## src/rtl/instr_step_sequencer_if.sv

```systemverilog
// Control bundle between the step sequencer and the DataPath: run/IR/handshake inputs
// and the per-step DataPath enables, register selects, opcode and status flags.
interface instr_step_sequencer_if #(
    parameter int NREG = 16,
    parameter int OPW  = 5
);
    logic            run;
    logic [31:0]     ir;
    logic            mem_ready;
    logic            alu_done;

    logic            PCout;
    logic            MARin;
    logic            incPC;
    logic            Zin;
    logic            PCin;
    logic            Read;
    logic            MDRin;
    logic            MDRout;
    logic            IRin;
    logic            Yin;
    logic            ZLowOut;
    logic            ZHighOut;
    logic            LOin;
    logic            HIin;

    logic [NREG-1:0] reg_in;
    logic [NREG-1:0] reg_out;
    logic [OPW-1:0]  opcode;
    logic            busy;
    logic            done;
    logic            halted;
    logic            illegal;

    modport master (
        input  run, ir, mem_ready, alu_done,
        output PCout, MARin, incPC, Zin, PCin, Read, MDRin, MDRout, IRin, Yin,
        output ZLowOut, ZHighOut, LOin, HIin,
        output reg_in, reg_out, opcode, busy, done, halted, illegal
    );

    modport slave (
        output run, ir, mem_ready, alu_done,
        input  PCout, MARin, incPC, Zin, PCin, Read, MDRin, MDRout, IRin, Yin,
        input  ZLowOut, ZHighOut, LOin, HIin,
        input  reg_in, reg_out, opcode, busy, done, halted, illegal
    );
endinterface

```

## src/rtl/instr_step_sequencer.sv

```systemverilog
// Fetch/execute control-step FSM (T0..T6) driving DataPath enables, one step per clock.
// Optional macro SEQ_DIV_WAIT_EN: hold DIV in T4 until alu_done.
module instr_step_sequencer #(
    parameter int NREG = 16,
    parameter int OPW  = 5
) (
    input  logic                   clock,
    input  logic                   clear,
    instr_step_sequencer_if.master bus
);

    localparam logic [3:0] S_IDLE = 4'd0;
    localparam logic [3:0] S_T0   = 4'd1;
    localparam logic [3:0] S_T1   = 4'd2;
    localparam logic [3:0] S_T2   = 4'd3;
    localparam logic [3:0] S_T3   = 4'd4;
    localparam logic [3:0] S_T4   = 4'd5;
    localparam logic [3:0] S_T5   = 4'd6;
    localparam logic [3:0] S_T6   = 4'd7;
    localparam logic [3:0] S_HALT = 4'd8;

    localparam logic [4:0] OP_ADD  = 5'b00000;
    localparam logic [4:0] OP_SUB  = 5'b00001;
    localparam logic [4:0] OP_MUL  = 5'b00011;
    localparam logic [4:0] OP_DIV  = 5'b00100;
    localparam logic [4:0] OP_AND  = 5'b00101;
    localparam logic [4:0] OP_OR   = 5'b00110;
    localparam logic [4:0] OP_SHR  = 5'b00111;
    localparam logic [4:0] OP_SHL  = 5'b01000;
    localparam logic [4:0] OP_NOP  = 5'b11001;
    localparam logic [4:0] OP_HALT = 5'b11010;

    // Enable vector bit positions, MSB first: PCout .. HIin
    localparam logic [13:0] EN_PCOUT  = 14'h2000;
    localparam logic [13:0] EN_MARIN  = 14'h1000;
    localparam logic [13:0] EN_INCPC  = 14'h0800;
    localparam logic [13:0] EN_ZIN    = 14'h0400;
    localparam logic [13:0] EN_PCIN   = 14'h0200;
    localparam logic [13:0] EN_READ   = 14'h0100;
    localparam logic [13:0] EN_MDRIN  = 14'h0080;
    localparam logic [13:0] EN_MDROUT = 14'h0040;
    localparam logic [13:0] EN_IRIN   = 14'h0020;
    localparam logic [13:0] EN_YIN    = 14'h0010;
    localparam logic [13:0] EN_ZLOW   = 14'h0008;
    localparam logic [13:0] EN_ZHIGH  = 14'h0004;
    localparam logic [13:0] EN_LOIN   = 14'h0002;
    localparam logic [13:0] EN_HIIN   = 14'h0001;

    function automatic logic is_rtype(input logic [4:0] op);
        case (op)
            OP_ADD, OP_SUB, OP_AND, OP_OR, OP_SHR, OP_SHL: is_rtype = 1'b1;
            default:                                       is_rtype = 1'b0;
        endcase
    endfunction

    function automatic logic is_muldiv(input logic [4:0] op);
        case (op)
            OP_MUL, OP_DIV: is_muldiv = 1'b1;
            default:        is_muldiv = 1'b0;
        endcase
    endfunction

    function automatic logic [NREG-1:0] onehot(input logic [3:0] idx);
        logic [NREG-1:0] v;
        for (int i = 0; i < NREG; i++) begin
            v[i] = (idx == i[3:0]);
        end
        return v;
    endfunction

    logic [3:0]      state_r;
    logic [3:0]      next_state_s;
    logic [3:0]      after_done_s;
    logic            t1_wait_r;
    logic            halted_r;
    logic            illegal_r;
    logic            div_hold_s;
    logic            rtype_s;
    logic            muldiv_s;
    logic            legal_s;
    logic [4:0]      op_s;
    logic [3:0]      ra_s;
    logic [3:0]      rb_s;
    logic [3:0]      rc_s;
    logic [13:0]     en_s;
    logic [NREG-1:0] reg_in_s;
    logic [NREG-1:0] reg_out_s;
    logic [OPW-1:0]  opcode_s;
    logic            done_s;
    logic            unused_s;

    assign op_s     = bus.ir[31:27];
    assign ra_s     = bus.ir[26:23];
    assign rb_s     = bus.ir[22:19];
    assign rc_s     = bus.ir[18:15];
    assign rtype_s  = is_rtype(op_s);
    assign muldiv_s = is_muldiv(op_s);
    assign legal_s  = rtype_s | muldiv_s | (op_s == OP_NOP) | (op_s == OP_HALT);

`ifdef SEQ_DIV_WAIT_EN
    assign div_hold_s = (op_s == OP_DIV) && !bus.alu_done;
    assign unused_s   = ^bus.ir[14:0];
`else
    assign div_hold_s = 1'b0;
    assign unused_s   = ^{bus.ir[14:0], bus.alu_done};
`endif

    assign after_done_s = bus.run ? S_T0 : S_IDLE;

    // Next-state decode; the done step returns straight to T0 so there is no gap cycle
    always_comb begin
        next_state_s = state_r;
        case (state_r)
            S_IDLE: begin
                if (bus.run) next_state_s = S_T0;
                else         next_state_s = S_IDLE;
            end
            S_T0: next_state_s = S_T1;
            S_T1: begin
                if (bus.mem_ready) next_state_s = S_T2;
                else               next_state_s = S_T1;
            end
            S_T2: next_state_s = S_T3;
            S_T3: begin
                if (op_s == OP_NOP)           next_state_s = after_done_s;
                else if (rtype_s || muldiv_s) next_state_s = S_T4;
                else                          next_state_s = S_HALT;
            end
            S_T4: begin
                if (div_hold_s) next_state_s = S_T4;
                else            next_state_s = S_T5;
            end
            S_T5: begin
                if (muldiv_s) next_state_s = S_T6;
                else          next_state_s = after_done_s;
            end
            S_T6:    next_state_s = after_done_s;
            S_HALT:  next_state_s = S_HALT;
            default: next_state_s = S_IDLE;
        endcase
    end

    // Moore output decode from the current step and the latched IR fields
    always_comb begin
        en_s      = 14'h0000;
        reg_in_s  = '0;
        reg_out_s = '0;
        opcode_s  = '0;
        done_s    = 1'b0;
        case (state_r)
            S_T0: en_s = EN_PCOUT | EN_MARIN | EN_INCPC | EN_ZIN;
            S_T1: begin
                // PC is loaded only on the first T1 cycle; wait cycles keep the read open
                if (t1_wait_r) en_s = EN_READ | EN_MDRIN;
                else           en_s = EN_ZLOW | EN_PCIN | EN_READ | EN_MDRIN;
            end
            S_T2: en_s = EN_MDROUT | EN_IRIN;
            S_T3: begin
                if (rtype_s) begin
                    en_s      = EN_YIN;
                    reg_out_s = onehot(rb_s);
                end else if (muldiv_s) begin
                    en_s      = EN_YIN;
                    reg_out_s = onehot(ra_s);
                end else if (op_s == OP_NOP) begin
                    done_s = 1'b1;
                end else begin
                    done_s = 1'b0;
                end
            end
            S_T4: begin
                if (rtype_s) begin
                    en_s      = EN_ZIN;
                    reg_out_s = onehot(rc_s);
                    opcode_s  = OPW'(op_s);
                end else if (muldiv_s) begin
                    en_s      = EN_ZIN;
                    reg_out_s = onehot(rb_s);
                    opcode_s  = OPW'(op_s);
                end else begin
                    en_s = 14'h0000;
                end
            end
            S_T5: begin
                if (rtype_s) begin
                    en_s     = EN_ZLOW;
                    reg_in_s = onehot(ra_s);
                    done_s   = 1'b1;
                end else if (muldiv_s) begin
                    en_s = EN_ZLOW | EN_LOIN;
                end else begin
                    en_s = 14'h0000;
                end
            end
            S_T6: begin
                en_s   = EN_ZHIGH | EN_HIIN;
                done_s = 1'b1;
            end
            default: en_s = 14'h0000;
        endcase
    end

    // Step register, first-T1-cycle tracker and sticky halt/illegal flags
    always_ff @(posedge clock or posedge clear) begin
        if (clear) begin
            state_r   <= S_IDLE;
            t1_wait_r <= 1'b0;
            halted_r  <= 1'b0;
            illegal_r <= 1'b0;
        end else begin
            state_r   <= next_state_s;
            t1_wait_r <= (state_r == S_T1);
            halted_r  <= halted_r | ((state_r == S_T3) && (op_s == OP_HALT));
            illegal_r <= illegal_r | ((state_r == S_T3) && !legal_s);
        end
    end

    assign {bus.PCout, bus.MARin, bus.incPC, bus.Zin, bus.PCin, bus.Read, bus.MDRin,
            bus.MDRout, bus.IRin, bus.Yin, bus.ZLowOut, bus.ZHighOut, bus.LOin, bus.HIin} = en_s;
    assign bus.reg_in  = reg_in_s;
    assign bus.reg_out = reg_out_s;
    assign bus.opcode  = opcode_s;
    assign bus.done    = done_s;
    assign bus.busy    = (state_r != S_IDLE) && (state_r != S_HALT);
    assign bus.halted  = halted_r;
    assign bus.illegal = illegal_r;

endmodule
```

## src/flat_wrapper.sv

```systemverilog
// flat-port wrapper written by rule: the top's interface ports become plain ports
module instr_step_sequencer_flat 
#(
    parameter int NREG = 16,
    parameter int OPW  = 5
)
  (clock, clear, bus_run, bus_ir, bus_mem_ready, bus_alu_done, bus_PCout, bus_MARin, bus_incPC, bus_Zin, bus_PCin, bus_Read, bus_MDRin, bus_MDRout, bus_IRin, bus_Yin, bus_ZLowOut, bus_ZHighOut, bus_LOin, bus_HIin, bus_reg_in, bus_reg_out, bus_opcode, bus_busy, bus_done, bus_halted, bus_illegal);
  instr_step_sequencer_if #(.NREG(NREG), .OPW(OPW)) bus_i ();
  input  logic clock;
  input  logic clear;
  input wire logic [$bits(bus_i.run)-1:0] bus_run;
  input wire logic [$bits(bus_i.ir)-1:0] bus_ir;
  input wire logic [$bits(bus_i.mem_ready)-1:0] bus_mem_ready;
  input wire logic [$bits(bus_i.alu_done)-1:0] bus_alu_done;
  output wire logic [$bits(bus_i.PCout)-1:0] bus_PCout;
  output wire logic [$bits(bus_i.MARin)-1:0] bus_MARin;
  output wire logic [$bits(bus_i.incPC)-1:0] bus_incPC;
  output wire logic [$bits(bus_i.Zin)-1:0] bus_Zin;
  output wire logic [$bits(bus_i.PCin)-1:0] bus_PCin;
  output wire logic [$bits(bus_i.Read)-1:0] bus_Read;
  output wire logic [$bits(bus_i.MDRin)-1:0] bus_MDRin;
  output wire logic [$bits(bus_i.MDRout)-1:0] bus_MDRout;
  output wire logic [$bits(bus_i.IRin)-1:0] bus_IRin;
  output wire logic [$bits(bus_i.Yin)-1:0] bus_Yin;
  output wire logic [$bits(bus_i.ZLowOut)-1:0] bus_ZLowOut;
  output wire logic [$bits(bus_i.ZHighOut)-1:0] bus_ZHighOut;
  output wire logic [$bits(bus_i.LOin)-1:0] bus_LOin;
  output wire logic [$bits(bus_i.HIin)-1:0] bus_HIin;
  output wire logic [$bits(bus_i.reg_in)-1:0] bus_reg_in;
  output wire logic [$bits(bus_i.reg_out)-1:0] bus_reg_out;
  output wire logic [$bits(bus_i.opcode)-1:0] bus_opcode;
  output wire logic [$bits(bus_i.busy)-1:0] bus_busy;
  output wire logic [$bits(bus_i.done)-1:0] bus_done;
  output wire logic [$bits(bus_i.halted)-1:0] bus_halted;
  output wire logic [$bits(bus_i.illegal)-1:0] bus_illegal;
  assign bus_i.run = bus_run;
  assign bus_i.ir = bus_ir;
  assign bus_i.mem_ready = bus_mem_ready;
  assign bus_i.alu_done = bus_alu_done;
  assign bus_PCout = bus_i.PCout;
  assign bus_MARin = bus_i.MARin;
  assign bus_incPC = bus_i.incPC;
  assign bus_Zin = bus_i.Zin;
  assign bus_PCin = bus_i.PCin;
  assign bus_Read = bus_i.Read;
  assign bus_MDRin = bus_i.MDRin;
  assign bus_MDRout = bus_i.MDRout;
  assign bus_IRin = bus_i.IRin;
  assign bus_Yin = bus_i.Yin;
  assign bus_ZLowOut = bus_i.ZLowOut;
  assign bus_ZHighOut = bus_i.ZHighOut;
  assign bus_LOin = bus_i.LOin;
  assign bus_HIin = bus_i.HIin;
  assign bus_reg_in = bus_i.reg_in;
  assign bus_reg_out = bus_i.reg_out;
  assign bus_opcode = bus_i.opcode;
  assign bus_busy = bus_i.busy;
  assign bus_done = bus_i.done;
  assign bus_halted = bus_i.halted;
  assign bus_illegal = bus_i.illegal;
  instr_step_sequencer #(.NREG(NREG), .OPW(OPW)) u_core (.clock(clock), .clear(clear), .bus(bus_i));
endmodule
```

## config.mk

```make
export PLATFORM = asap7
export DESIGN_NAME = instr_step_sequencer_flat
export DESIGN_NICKNAME = d
export VERILOG_FILES = /design/src/rtl/instr_step_sequencer_if.sv /design/src/rtl/instr_step_sequencer.sv /design/src/flat_wrapper.sv
export SDC_FILE = /design/constraint.sdc
export NUM_CORES = 1
export LEC_CHECK = 0
export BUFFER_PORTS_ARGS = -buffer_cell BUFx2_ASAP7_75t_R
export CORE_MARGIN = 2
export CORE_UTILIZATION = 40
export CORNER = BC
export DETAILED_ROUTE_END_ITERATION = 16
export GPL_TIMING_DRIVEN = 0
export HOLD_SLACK_MARGIN = 6.0
export PLACE_DENSITY_LB_ADDON = 0.1
export SYNTH_ARGS = -nofsm -noshare
export SYNTH_HDL_FRONTEND = slang
export SYNTH_SLANG_ARGS = --single-unit
```

## constraint.sdc

```tcl
# times in ps, capacitances in fF
create_clock -name clock -period 270 [get_ports clock]
set_input_delay 54 -clock clock [delete_from_list [all_inputs] [get_ports clock]]
set_output_delay 54 -clock clock [all_outputs]
set_load 10 [all_outputs]
```

## asap7_excerpts/config.mk

```make
# Some lines of asap7/config.mk
# A value set with ?= is a default, which the design's own settings replace.
export DONT_USE_CELLS          = *x1p*_ASAP7* *xp*_ASAP7*
export DONT_USE_CELLS          += SDF* ICG*
export IO_PLACER_H             ?= M4
export IO_PLACER_V             ?= M5
export PLACE_DENSITY ?= 0.60
export MIN_ROUTING_LAYER       ?= M2
export MIN_CLK_ROUTING_LAYER   ?= M4
export MAX_ROUTING_LAYER       ?= M7
```

## asap7_excerpts/tech.lef

```lef
# Some lines of asap7/lef/asap7_tech_1x_201209.lef
LAYER M1
  TYPE ROUTING ;
  DIRECTION VERTICAL ;
  PITCH 0.036 ;
  WIDTH 0.018 ;
END M1
LAYER M2
  TYPE ROUTING ;
  DIRECTION HORIZONTAL ;
  WIDTH 0.018 ;
  PITCH 0.045 0.036 ;
END M2
LAYER M3
  TYPE ROUTING ;
  DIRECTION VERTICAL ;
  PITCH 0.036 ;
  WIDTH 0.018 ;
END M3
LAYER M4
  TYPE ROUTING ;
  DIRECTION HORIZONTAL ;
  PITCH 0.048 ;
  WIDTH 0.024 ;
END M4
LAYER M5
  TYPE ROUTING ;
  DIRECTION VERTICAL ;
  PITCH 0.048 ;
  WIDTH 0.024 ;
END M5
LAYER M6
  TYPE ROUTING ;
  DIRECTION HORIZONTAL ;
  PITCH 0.064 ;
  WIDTH 0.032 ;
END M6
LAYER M7
  TYPE ROUTING ;
  DIRECTION VERTICAL ;
  PITCH 0.064 ;
  WIDTH 0.032 ;
  TYPE ROUTING ;
  DIRECTION VERTICAL ;
END M7
# Some lines of asap7/lef/asap7sc7p5t_28_R_1x_220121a.lef
SITE asap7sc7p5t
  CLASS CORE ;
  SIZE 0.054 BY 0.270 ;
END asap7sc7p5t
```

## asap7_excerpts/setRC.tcl

```tcl
# Some lines of asap7/setRC.tcl
# kohm/um and fF/um, for estimates until the routed wires are extracted.
set_layer_rc -layer M2 -resistance 4.62311E-02 -capacitance 1.84542E-01
set_layer_rc -layer M3 -resistance 3.63251E-02 -capacitance 1.53955E-01
set_layer_rc -layer M4 -resistance 2.03083E-02 -capacitance 1.89434E-01
set_layer_rc -layer M5 -resistance 1.93005E-02 -capacitance 1.71593E-01
set_layer_rc -layer M6 -resistance 1.18619E-02 -capacitance 1.76146E-01
set_layer_rc -layer M7 -resistance 1.25311E-02 -capacitance 1.47030E-01
set_wire_rc -signal -resistance 3.23151E-02 -capacitance 1.73323E-01
set_wire_rc -clock -resistance 5.13971E-02 -capacitance 1.44549E-01
```

## asap7_excerpts/cells.lib

```liberty
/* Excerpt of the cell library that the flow read, with its values unchanged. Cells: for some kinds
   of gate, the type with the most instances after synthesis (run 1). Some cells of the worst setup
   path after synthesis (run 1) are included. Some of that path's arcs have their delay table, with
   only the index points near the path's slews and loads. Where several tables fit an arc's edges,
   the slowest sets its delay; tables that set no delay on this path are left out. Units and nominal
   conditions, the same in each file, are given once. Other cells, attributes and tables are
   omitted. */
/* asap7/lib/NLDM/asap7sc7p5t_AO_RVT_FF_nldm_211120.lib.gz */
library (asap7sc7p5t_AO_RVT_FF_nldm_211120) {
  delay_model : table_lookup;
  capacitive_load_unit (1,ff);
  leakage_power_unit : "1pW";
  time_unit : "1ps";
  voltage_unit : "1V";
  nom_temperature : 0;
  nom_voltage : 0.77;
  operating_conditions (PVT_0P77V_0C) {
    process : 1;
    temperature : 0;
    voltage : 0.77;
  }
  lu_table_template (delay_template_7x7_x1) {
    variable_1 : input_net_transition;
    variable_2 : total_output_net_capacitance;
  }
  cell (AO32x1_ASAP7_75t_R) {
    area : 0.11664;
    leakage_power () {
      value : 81.0493;
    }
    pin (Y) {
      direction : output;
      function : "(A1 * A2 * A3) + (B1 * B2)";
      max_capacitance : 46.08;
    }
    pin (A1) {
      direction : input;
      capacitance : 0.555933;
    }
    pin (A2) {
      direction : input;
      capacitance : 0.469737;
    }
    pin (A3) {
      direction : input;
      capacitance : 0.517448;
    }
    pin (B1) {
      direction : input;
      capacitance : 0.485909;
    }
    pin (B2) {
      direction : input;
      capacitance : 0.443089;
    }
  }
  cell (AO32x2_ASAP7_75t_R) {
    area : 0.13122;
    pin (Y) {
      direction : output;
      function : "(A1 * A2 * A3) + (B1 * B2)";
      max_capacitance : 92.16;
      timing () {
        related_pin : "B2";
        timing_sense : positive_unate;
        timing_type : combinational;
        when : "(A1 * A2 * !A3 * B1)";
        cell_rise (delay_template_7x7_x1) {
          index_1 ("5, 10, 20");
          index_2 ("1.44, 2.88, 5.76");
          values ( \
            "20.7584, 23.8687, 28.9295", \
            "21.7039, 24.8065, 29.8573", \
            "23.6412, 26.727, 31.775" \
          );
        }
      }
    }
    pin (A1) {
      direction : input;
      capacitance : 0.561922;
    }
    pin (A2) {
      direction : input;
      capacitance : 0.469544;
    }
    pin (A3) {
      direction : input;
      capacitance : 0.517215;
    }
    pin (B1) {
      direction : input;
      capacitance : 0.487359;
    }
    pin (B2) {
      direction : input;
      capacitance : 0.443631;
    }
  }
}
/* asap7/lib/NLDM/asap7sc7p5t_INVBUF_RVT_FF_nldm_220122.lib.gz */
library (asap7sc7p5t_INVBUF_RVT_FF_nldm_211120) {
  lu_table_template (delay_template_7x7_x1) {
    variable_1 : input_net_transition;
    variable_2 : total_output_net_capacitance;
  }
  cell (BUFx2_ASAP7_75t_R) {
    area : 0.0729;
    leakage_power () {
      value : 86.9786;
    }
    pin (Y) {
      direction : output;
      function : "A";
      max_capacitance : 92.16;
    }
    pin (A) {
      direction : input;
      capacitance : 0.577042;
    }
  }
  cell (BUFx6f_ASAP7_75t_R) {
    area : 0.1458;
    pin (Y) {
      direction : output;
      function : "A";
      max_capacitance : 184.32;
      timing () {
        related_pin : "A";
        timing_sense : positive_unate;
        timing_type : combinational;
        cell_rise (delay_template_7x7_x1) {
          index_1 ("20, 40");
          index_2 ("2.88, 5.76, 11.52, 23.04");
          values ( \
            "15.2904, 17.0001, 19.9247, 25.3504", \
            "18.7636, 20.5212, 23.5191, 28.9429" \
          );
        }
        cell_fall (delay_template_7x7_x1) {
          index_1 ("5, 10, 20");
          index_2 ("2.88, 5.76");
          values ( \
            "11.6621, 13.293", \
            "13.3651, 14.9841", \
            "16.4406, 18.0847" \
          );
        }
      }
    }
    pin (A) {
      direction : input;
      capacitance : 1.33316;
    }
  }
  cell (INVx1_ASAP7_75t_R) {
    area : 0.04374;
    leakage_power () {
      value : 32.6162;
    }
    pin (Y) {
      direction : output;
      function : "!A";
      max_capacitance : 46.08;
      timing () {
        related_pin : "A";
        timing_sense : negative_unate;
        timing_type : combinational;
        cell_rise (delay_template_7x7_x1) {
          index_1 ("5, 10, 20");
          index_2 ("1.44, 2.88, 5.76");
          values ( \
            "7.10554, 10.9386, 18.4988", \
            "8.77241, 12.5882, 20.1878", \
            "11.5546, 16.0743, 23.6779" \
          );
        }
      }
    }
    pin (A) {
      direction : input;
      capacitance : 0.683716;
    }
  }
}
/* asap7/lib/NLDM/asap7sc7p5t_SIMPLE_RVT_FF_nldm_211120.lib.gz */
library (asap7sc7p5t_SIMPLE_RVT_FF_nldm_250407) {
  lu_table_template (delay_template_7x7) {
    variable_1 : input_net_transition;
    variable_2 : total_output_net_capacitance;
  }
  cell (AND2x2_ASAP7_75t_R) {
    area : 0.08748;
    cell_leakage_power : 91.3895;
    leakage_power () {
      value : 91.3895;
    }
    pin (Y) {
      direction : output;
      function : "(A * B)";
      max_capacitance : 92.16;
    }
    pin (A) {
      direction : input;
      capacitance : 0.565527;
    }
    pin (B) {
      direction : input;
      capacitance : 0.577011;
    }
  }
  cell (AND3x1_ASAP7_75t_R) {
    area : 0.08748;
    pin (Y) {
      direction : output;
      function : "(A * B * C)";
      max_capacitance : 46.08;
      timing () {
        related_pin : "C";
        timing_sense : positive_unate;
        timing_type : combinational;
        cell_rise (delay_template_7x7) {
          index_1 ("20, 40, 80");
          index_2 ("2.88, 5.76, 11.52");
          values ( \
            "26.0782, 34.0846, 49.3432", \
            "27.9541, 36.0842, 51.4143", \
            "30.7353, 38.9204, 54.353" \
          );
        }
      }
    }
    pin (A) {
      direction : input;
      capacitance : 0.653322;
    }
    pin (B) {
      direction : input;
      capacitance : 0.612447;
    }
    pin (C) {
      direction : input;
      capacitance : 0.645417;
    }
  }
  cell (AND4x1_ASAP7_75t_R) {
    area : 0.10206;
    pin (Y) {
      direction : output;
      function : "(A * B * C * D)";
      max_capacitance : 46.08;
      timing () {
        related_pin : "C";
        timing_sense : positive_unate;
        timing_type : combinational;
        cell_rise (delay_template_7x7) {
          index_1 ("10, 20");
          index_2 ("1.44, 2.88");
          values ( \
            "24.868, 29.7015", \
            "26.2972, 31.1271" \
          );
        }
      }
    }
    pin (A) {
      direction : input;
      capacitance : 0.65759;
    }
    pin (B) {
      direction : input;
      capacitance : 0.613859;
    }
    pin (C) {
      direction : input;
      capacitance : 0.612111;
    }
    pin (D) {
      direction : input;
      capacitance : 0.630056;
    }
  }
  cell (NOR2x1_ASAP7_75t_R) {
    area : 0.08748;
    cell_leakage_power : 45.8729;
    leakage_power () {
      value : 45.8729;
    }
    pin (Y) {
      direction : output;
      function : "(!A * !B)";
      max_capacitance : 46.08;
    }
    pin (A) {
      direction : input;
      capacitance : 1.08944;
    }
    pin (B) {
      direction : input;
      capacitance : 1.10419;
    }
  }
}
```

The excerpt's cells in the synthesized netlist (run 1)
instances and area
  library cell                   number  total area (sq um)
  AND2x2                         34      2.974
  AND3x1                         25      2.187
  INVx1                          21      0.919
  AO32x1                         19      2.216
  AND4x1                         18      1.837
  NOR2x1                         12      1.050
  BUFx2                          11      0.802
  BUFx6f                         5       0.729
  AO32x2                         1       0.131
  types not in the excerpt (19)  57      8.194
  total                          203     21.039

Cell delays on the worst setup path before layout (run 1)
Ideal clock, no wire load.

launch
  path kind = input to output
  input arrival = 54.0 ps

arc by arc
  library cell  pins     edge in and out  slew at the input (ps)  output load (fF)  cell delay (ps)  arrival at the output (ps)
  BUFx6f        A -> Y   fall -> fall     0.0                     5.73              11.6             65.6
  INVx1         A -> Y   fall -> rise     8.2                     1.80              9.1              74.7
  AO21x1        A2 -> Y  rise -> rise     13.0                    0.44              13.5             88.3
  AO32x2        B2 -> Y  rise -> rise     6.3                     4.61              27.2             115.4
  BUFx6f        A -> Y   rise -> rise     20.9                    6.63              17.6             133.0
  AND4x1        C -> Y   rise -> rise     10.3                    2.37              28.1             161.1
  AND3x1        C -> Y   rise -> rise     20.3                    10.00             45.3             206.4

end of the path
  data arrival time = 206.4 ps
  required time = 216.0 ps
  slack = 9.6 ps

==> metrics.md, run 1 <==
| Metric | Value |
|---|---|
| Status | `complete, no violations` |
| Total power | `0.000530 W` |
| CP max FO | `10` |
| Worst-skew pair later-pin latency | `28 ps` |
| Final-stage net count | `~330` |
| Kind of critical path | `input port to output port` |
| Vias per cell | `between 6 and 7` |
| Tightest Hold Check Type | `input port to async pin` |
| Dpl hpwl | `576 microns` |
| CTS tree | `done` |
| Commonest non-fill, non-tap cells in the layout | `BUFx2 (52), AND2x2 (30), BUFx3 (28)` |
| Setup crit start kind | `input port` |
| Vias in the first global route | `2105` |
| Top Family by Delay on Critical Path | `buffers and inverters` |
| Commonest non-fill, non-tap cell in the layout | `BUFx2` |
| Final min period | `~270 ps` |
| Layout area overhead | `46.2%` |
| Mapped Cells | `203` |
| Maxcap violations | `0` |
| Library cells used by synthesis | `28` |
| Die width | `around 11 microns` |
| Layout Cells excl Fill | `345` |
| Number of buffers created by CTS | `3` |
| Largest net degree at the start of global routing | `11` |
| Drt total wl | `between 700 and 800 microns` |
| Critical Path Max Stage Delay | `29 ps` |
| Most frequent CP cell | `BUFx6f` |
| Hold_buf cts | `0` |
| Arrival time worst endpoint | `213 ps` |
| Final Hold Fails | `0` |
| Num Clock Sinks | `7` |
| # setup viols final | `0` |
| Dpl cell area | `28.0 sq um` |
| Worst setup margin | `3.40 ps` |
| Row count | `26` |
| FFs w/ async S/R, synth | `100%` |
| Layout Skew | `1.38 ps` |
| Setup TNS Final | `0 ps` |
| Global-route wire length before repair | `approximately 1100 microns` |
| Crit end category | `output port` |
| Max Slew Vio Count | `0` |
| IO buf count | `71` |
| Inst Count DP | `332` |
| Worst endpoint required time | `216 ps` |
| Max Fclk | `3750 MHz` |
| Fin crit share | `98.7%` |
| Slowest CP cell | `AO32x2` |
| Buf+Inv Stages, Crit Path | `4` |
| Core area | `50.4 sq um` |
| Reg clk slew, reported paths | `12 ps` |
| Vias | `2400` |
| GRT Residual Overflow | `0` |
| Deepest clock path buffer count | `2` |
| Seq/Total Area, Yosys | `12.6%` |
| Initial cell density of the core | `41.7%` |
| Seq cells post-synth | `7` |
| Leakage Power | `between 20 and 25 nW` |
| Synth Cell Area | `21.0 sq um` |
| H-tree depth | `1` |
| Pwr dens | `17200 nW/um^2` |
| Syn Area/Cell | `0.104 sq um` |
| Layout fillers | `334` |
| Die height | `11.3 microns` |
| Post-route DRC | `0` |
| Yosys warnings | `1` |
| I/O Pins | `slightly above 90` |
| Placement Setup Slack | `-15.9 ps` |
| Antenna cell count | `0` |
| Iteration-0 DRC Markers | `89` |
| Total Routing Usage GR | `between 6 and 7%` |
| Worst Max-Slew Pin Slew | `45.4 ps` |
| Worst VDD drop | `5.99 mV` |
| DRT antenna net count | `0` |
| Critical path cell sequence | `BUFx6f > INVx1 > AO21x1 > AO32x2 > BUFx6f > AND4x1 > AND3x1 > BUFx4f` |
| Wire length per cell | `2.07 microns` |
| GPL Wtd Cong | `about 0.54` |
| Post-Layout Inst Area | `30.7 sq um` |
| Slew HR | `85.8%` |
| Total die area | `127 sq um` |
| Fraction of layout cells with a size suffix above 1 | `a little over half` |
| Pre-antenna DRT Iters | `2` |
| Clock root cell | `BUFx2` |
| Ys flop type | `DFFASRHQNx1` |
-- cells by family (layout without fill, tap and decap cells) --
family / after synthesis / count (layout) / share of synthesized area, %
xor+xnor: 1 / 1 / 0.762
buf+inv: 38 / 122 / 12.2
other cells: 2 / 8 / 0.416
compound gates: 42 / 42 / 24.0
simple gates: 113 / 113 / 50.0
flops: 7 / 7 / 12.6
-- area by class of cell --
class	instances	area, sq um	area share (%)
Buffer	17	1.76	5.74
Sequential cell	7	2.65	8.63
Multi-Input combinational cell	156	16.1	52.3
Clock buffer	4	0.292	0.948
Tie cell	8	0.350	1.14
Inverter	21	0.948	3.08
Timing Repair Buffer	80	7.16	23.3
Tap cell	52	1.52	4.93
-- worst reg2reg max path: stages (launching register included) --
cell         delay, ps
DFFASRHQNx1         47
BUFx3               17
AND4x1              29
BUFx6f              19
BUFx3               16
AND5x1              30
AO21x1              14
-- per-layer routing --
metal	global-route usage, %	routed length [microns]
M4	3.01	103
M5	1.65	27
M7	0	0
M6	0	0
M3	11.9	308
M2	15.0	276
-- state kept, by name, summed over array words and instances, names as in the netlist --
register / flops
u_core.bus.illegal: 1
u_core.bus.halted: 1
u_core.t1_wait_r: 1
u_core.state_r: 4
-- final timing paths --
check                           cells past startpoint  slack, ps                 to         startpoint
worst min-delay path                                2         34  u_core.state_r[2]              clear
worst max-delay path                                8          3     bus_reg_in[13]         bus_ir[28]
min in group clock                                  2         41  u_core.bus.halted         bus_ir[28]
worst max register to register                      6         84  u_core.bus.halted  u_core.state_r[0]
max in group asynchronous                           2        227  u_core.state_r[3]              clear
worst min register to register                      2         47  u_core.bus.halted  u_core.bus.halted
-- stage by stage --
step / util [%] / hold WS, ps
floorplan: - / 51.4
global placement: 55.5 / 46.1
detailed placement: 55.5 / 46.5
CTS: 58.7 / 34.5
global route: 61.0 / 33.7
finish: 61.0 / 34.4
-- report_power, final --
part | switching, W | internal [W]
Combinational | 0.000277 | 0.000148
Sequential | 0.00000764 | 0.0000623
Clock | 0.0000155 | 0.0000195
-- synth_stat cells (all sizes together), types with 2 or more instances --
| cell type | count | area (sq um) |
|---|---|---|
| AO21 | 3 | 0.262 |
| OA21 | 5 | 0.510 |
| BUF | 17 | 1.65 |
| AND3 | 25 | 2.19 |
| OR3 | 9 | 0.787 |
| INV | 21 | 0.919 |
| AND5 | 5 | 0.583 |
| AO32 | 20 | 2.35 |
| DFFASRHQN | 7 | 2.65 |
| NOR2 | 12 | 1.05 |
| OA211 | 3 | 0.350 |
| AO221 | 9 | 1.36 |
| OR2 | 2 | 0.175 |
| AND2 | 36 | 3.27 |
| AND4 | 20 | 2.07 |
| OR4 | 3 | 0.306 |
-- timing repair --
| action | CTS | global route |
|---|---|---|
| pin swaps | 2 | 12 |
| gates resized for setup | 41 | 31 |
| setup buffers | 5 | 3 |
| setup endpoints to repair | 34 | 29 |
| cloned | 1 | 0 |
Power figures use the tool's default switching activity.
==> run 2, diff against run 1 <==
==> constraint.sdc (replaced) <==
# times in ps, capacitances in fF
create_clock -name clock -period 260 [get_ports clock]
set_input_delay 52 -clock clock [delete_from_list [all_inputs] [get_ports clock]]
set_output_delay 52 -clock clock [all_outputs]
set_load 10 [all_outputs]
==> run 2 against run 1 <==
The flow now finishes with violations (setup timing). Worst setup slack worse by 8.6 ps. Critical path depth fell by 1. Critical endpoint is now bus_reg_out[13]. Hold slack worse by 2.1 ps. Largest power group unchanged. Die area stayed put. Routed wire length is 2.8% higher. Register-to-register slack got worse by 8 ps. Highest routed layer unchanged. Via count increased by 1.5%. Final area grew 7.0%.
==> metrics.md, run 2 (synthesis results as in run 1) <==
| Metric | Value |
|---|---|
| I/O Pins | `92 (unchanged)` |
| Arrival time worst endpoint | `213 ps (about the same)` |
| Num Clock Sinks | `7 (unchanged)` |
| Core area | `50.4 sq um (unchanged)` |
| Iteration-0 DRC Markers | `94 (+5.6%)` |
| GPL Wtd Cong | `0.538 (unchanged)` |
| Layout Cells excl Fill | `354 (+2.6%)` |
| Post-route DRC | `0 (unchanged)` |
| Failing checks | `setup timing` |
| Global-route wire length before repair | `1110 microns (+1.9%)` |
| Fraction of layout cells with a size suffix above 1 | `57.3% (+2.7 points)` |
| Final-stage net count | `340 (+2.7%)` |
| Die height | `11.3 microns (unchanged)` |
| Dpl cell area | `28.0 sq um (unchanged)` |
| Vias | `2435 (+1.5%)` |
| M3 routed WL | `329 microns (+6.8%)` |
| IO buf count | `71 (unchanged)` |
| Vias in the first global route | `2163 (+2.8%)` |
| Vias per cell | `6.88 (-1.1%)` |
| Max Fclk | `approximately 3800 MHz` |
| Total die area | `127 sq um (unchanged)` |
| Total power | `0.000581 W (+9.7%)` |
| Worst Max-Slew Pin Slew | `45.7 ps (+0.311 ps)` |
| DRT antenna net count | `0 (unchanged)` |
| Final Hold Fails | `0 (unchanged)` |
| Dpl hpwl | `576 microns (unchanged)` |
| Antenna cell count | `0 (unchanged)` |
| CTS tree | `done` |
| Reg clk slew, reported paths | `12 ps (about the same)` |
| WL M2 | `276 microns (unchanged)` |
| Max Slew Vio Count | `0 (unchanged)` |
| Worst hold slack | `32.3 ps (-2.09 ps)` |
| RSZ-0062 raised after global routing | `yes` |
| Setup crit start kind | `flop` |
| Worst-skew pair later-pin latency | `28 ps (about the same)` |
| Commonest non-fill, non-tap cells in the layout | `BUFx2 (50), AND2x2 (30), BUFx6f (27)` |
| H-tree depth | `1 (unchanged)` |
| Register-to-register setup slack | `76 ps (-8 ps)` |
| Maxcap violations | `0 (unchanged)` |
| Worst setup margin | `-5.24 ps (-8.64 ps)` |
| Slew HR | `85.7% (-0.097 points)` |
| Status | `complete, but fails checks` |
| Max reg flops | `4 (unchanged)` |
| Worst endpoint required time | `208 ps (-8 ps)` |
| Initial cell density of the core | `41.7% (unchanged)` |
| Layout area overhead | `56.3%` |
| Crit end category | `output port` |
| Layout fillers | `332 (-0.60%)` |
| Wire length per cell | `2.08 microns (+0.18%)` |
| Hold_buf cts | `0 (unchanged)` |
| Worst VDD drop | `6.24 mV (+4.2%)` |
| Reg with most FFs | `u_core.state_r` |
| GRT Residual Overflow | `0 (unchanged)` |
| Largest net degree at the start of global routing | `11 (unchanged)` |
| Layout Skew | `1.45 ps (+0.0699 ps)` |
| Tightest Hold Check Type | `input port to async pin` |
| # setup viols final | `17 (+17)` |
| M4 WL post-DR | `103 microns (unchanged)` |
| Clock root cell | `BUFx2` |
| Row count | `26 (unchanged)` |
| Deepest clock path buffer count | `2 (unchanged)` |
| Final min period | `between 200 and 300 ps` |
| Fin crit share | `102%` |
| CP max FO | `10 (unchanged)` |
| Number of buffers created by CTS | `3 (unchanged)` |
| Post-Layout Inst Area | `32.9 sq um (+7.0%)` |
| Pre-antenna DRT Iters | `3 (+1)` |
| Commonest non-fill, non-tap cell in the layout | `BUFx2` |
| Leakage Power | `25.8 nW (+11%)` |
| Inst Count DP | `332 (unchanged)` |
| Die width | `11.3 microns (unchanged)` |
| Total Routing Usage GR | `6.64% (+0.14 points)` |
| Drt total wl | `735 microns (+2.8%)` |
| Pwr dens | `17700 nW/um^2 (+2.5%)` |
| Kind of critical path | `flop to output port` |
==> run 2: changes by cell type in the layout (fill, tap and decap cells not counted), moves of 2 or more <==
cell / previous run / this run
AND3x1: 23 / 21
AND3x4: 0 / 2
BUFx12f: 0 / 2
BUFx2: 52 / 50
BUFx3: 28 / 23
BUFx4f: 3 / 8
BUFx6f: 18 / 27
==> run 2: final timing paths <==
check                      cells after the start           endpoint         startpoint
min in group clock                             2  u_core.bus.halted         bus_ir[28]
hold reg to reg                                2  u_core.bus.halted  u_core.bus.halted
max in group asynchronous                      2  u_core.state_r[3]              clear
hold / removal                                 2  u_core.state_r[2]              clear
setup / recovery                               7    bus_reg_out[13]  u_core.state_r[3]
setup reg to reg                               6  u_core.bus.halted  u_core.state_r[0]
==> run 2: area by class of cell <==
class	instances	area [sq um]	area share [%]
Inverter	21	0.962	2.93
Buffer	17	1.87	5.67
Clock buffer	4	0.292	0.887
Sequential cell	7	2.65	8.07
Tie cell	8	0.350	1.06
Multi-Input combinational cell	156	16.4	49.7
Tap cell	52	1.52	4.61
Timing Repair Buffer	89	8.89	27.0
==> run 2: timing repair <==
action | CTS | global route
setup buffers | 10 | 5
endpoints found under the setup margin | 40 | 35
pin swaps | 7 | 8
gates cloned | 2 | 1
resized for setup | 79 | 31
==> run 2: power breakdown <==
part	switching (W)	internal [W]
sequential	0.00000788	0.0000647
combinational	0.000295	0.000177
clock	0.0000162	0.0000203
total	0.000319	0.000262
==> run 2: stage by stage <==
| step | util [%] | setup TNS (ps) | setup WS [ps] |
|---|---|---|---|
| 2_1_floorplan | - | 0 | 2.28 |
| 3_3_place_gp | 55.5 | -468 | -22.2 |
| 3_5_place_dp | 55.5 | -483 | -21.9 |
| 4_1_cts | 61.9 | -36.9 | -3.74 |
| 5_1_grt | 65.2 | -125 | -10.1 |
| 6_report | 65.2 | -38.4 | -5.24 |
==> run 2: critical path, stage by stage (launching register included) <==
cell and delay [ps]:
DFFASRHQNx1 39, BUFx3 20, AND4x2 36, BUFx3 17, AND2x2 17, AND2x2 15, AO221x2 22, BUFx6f 16
==> run 2: metal layers <==
metal  share of wire, %  up-vias  track usage [%]
M5                  3.5        0             1.52
M7                    0        -                0
M3                   45      208             12.5
M2                   38     1237             15.0
M6                    0        0                0
M4                   14       34             3.21
M1                    -      956                -
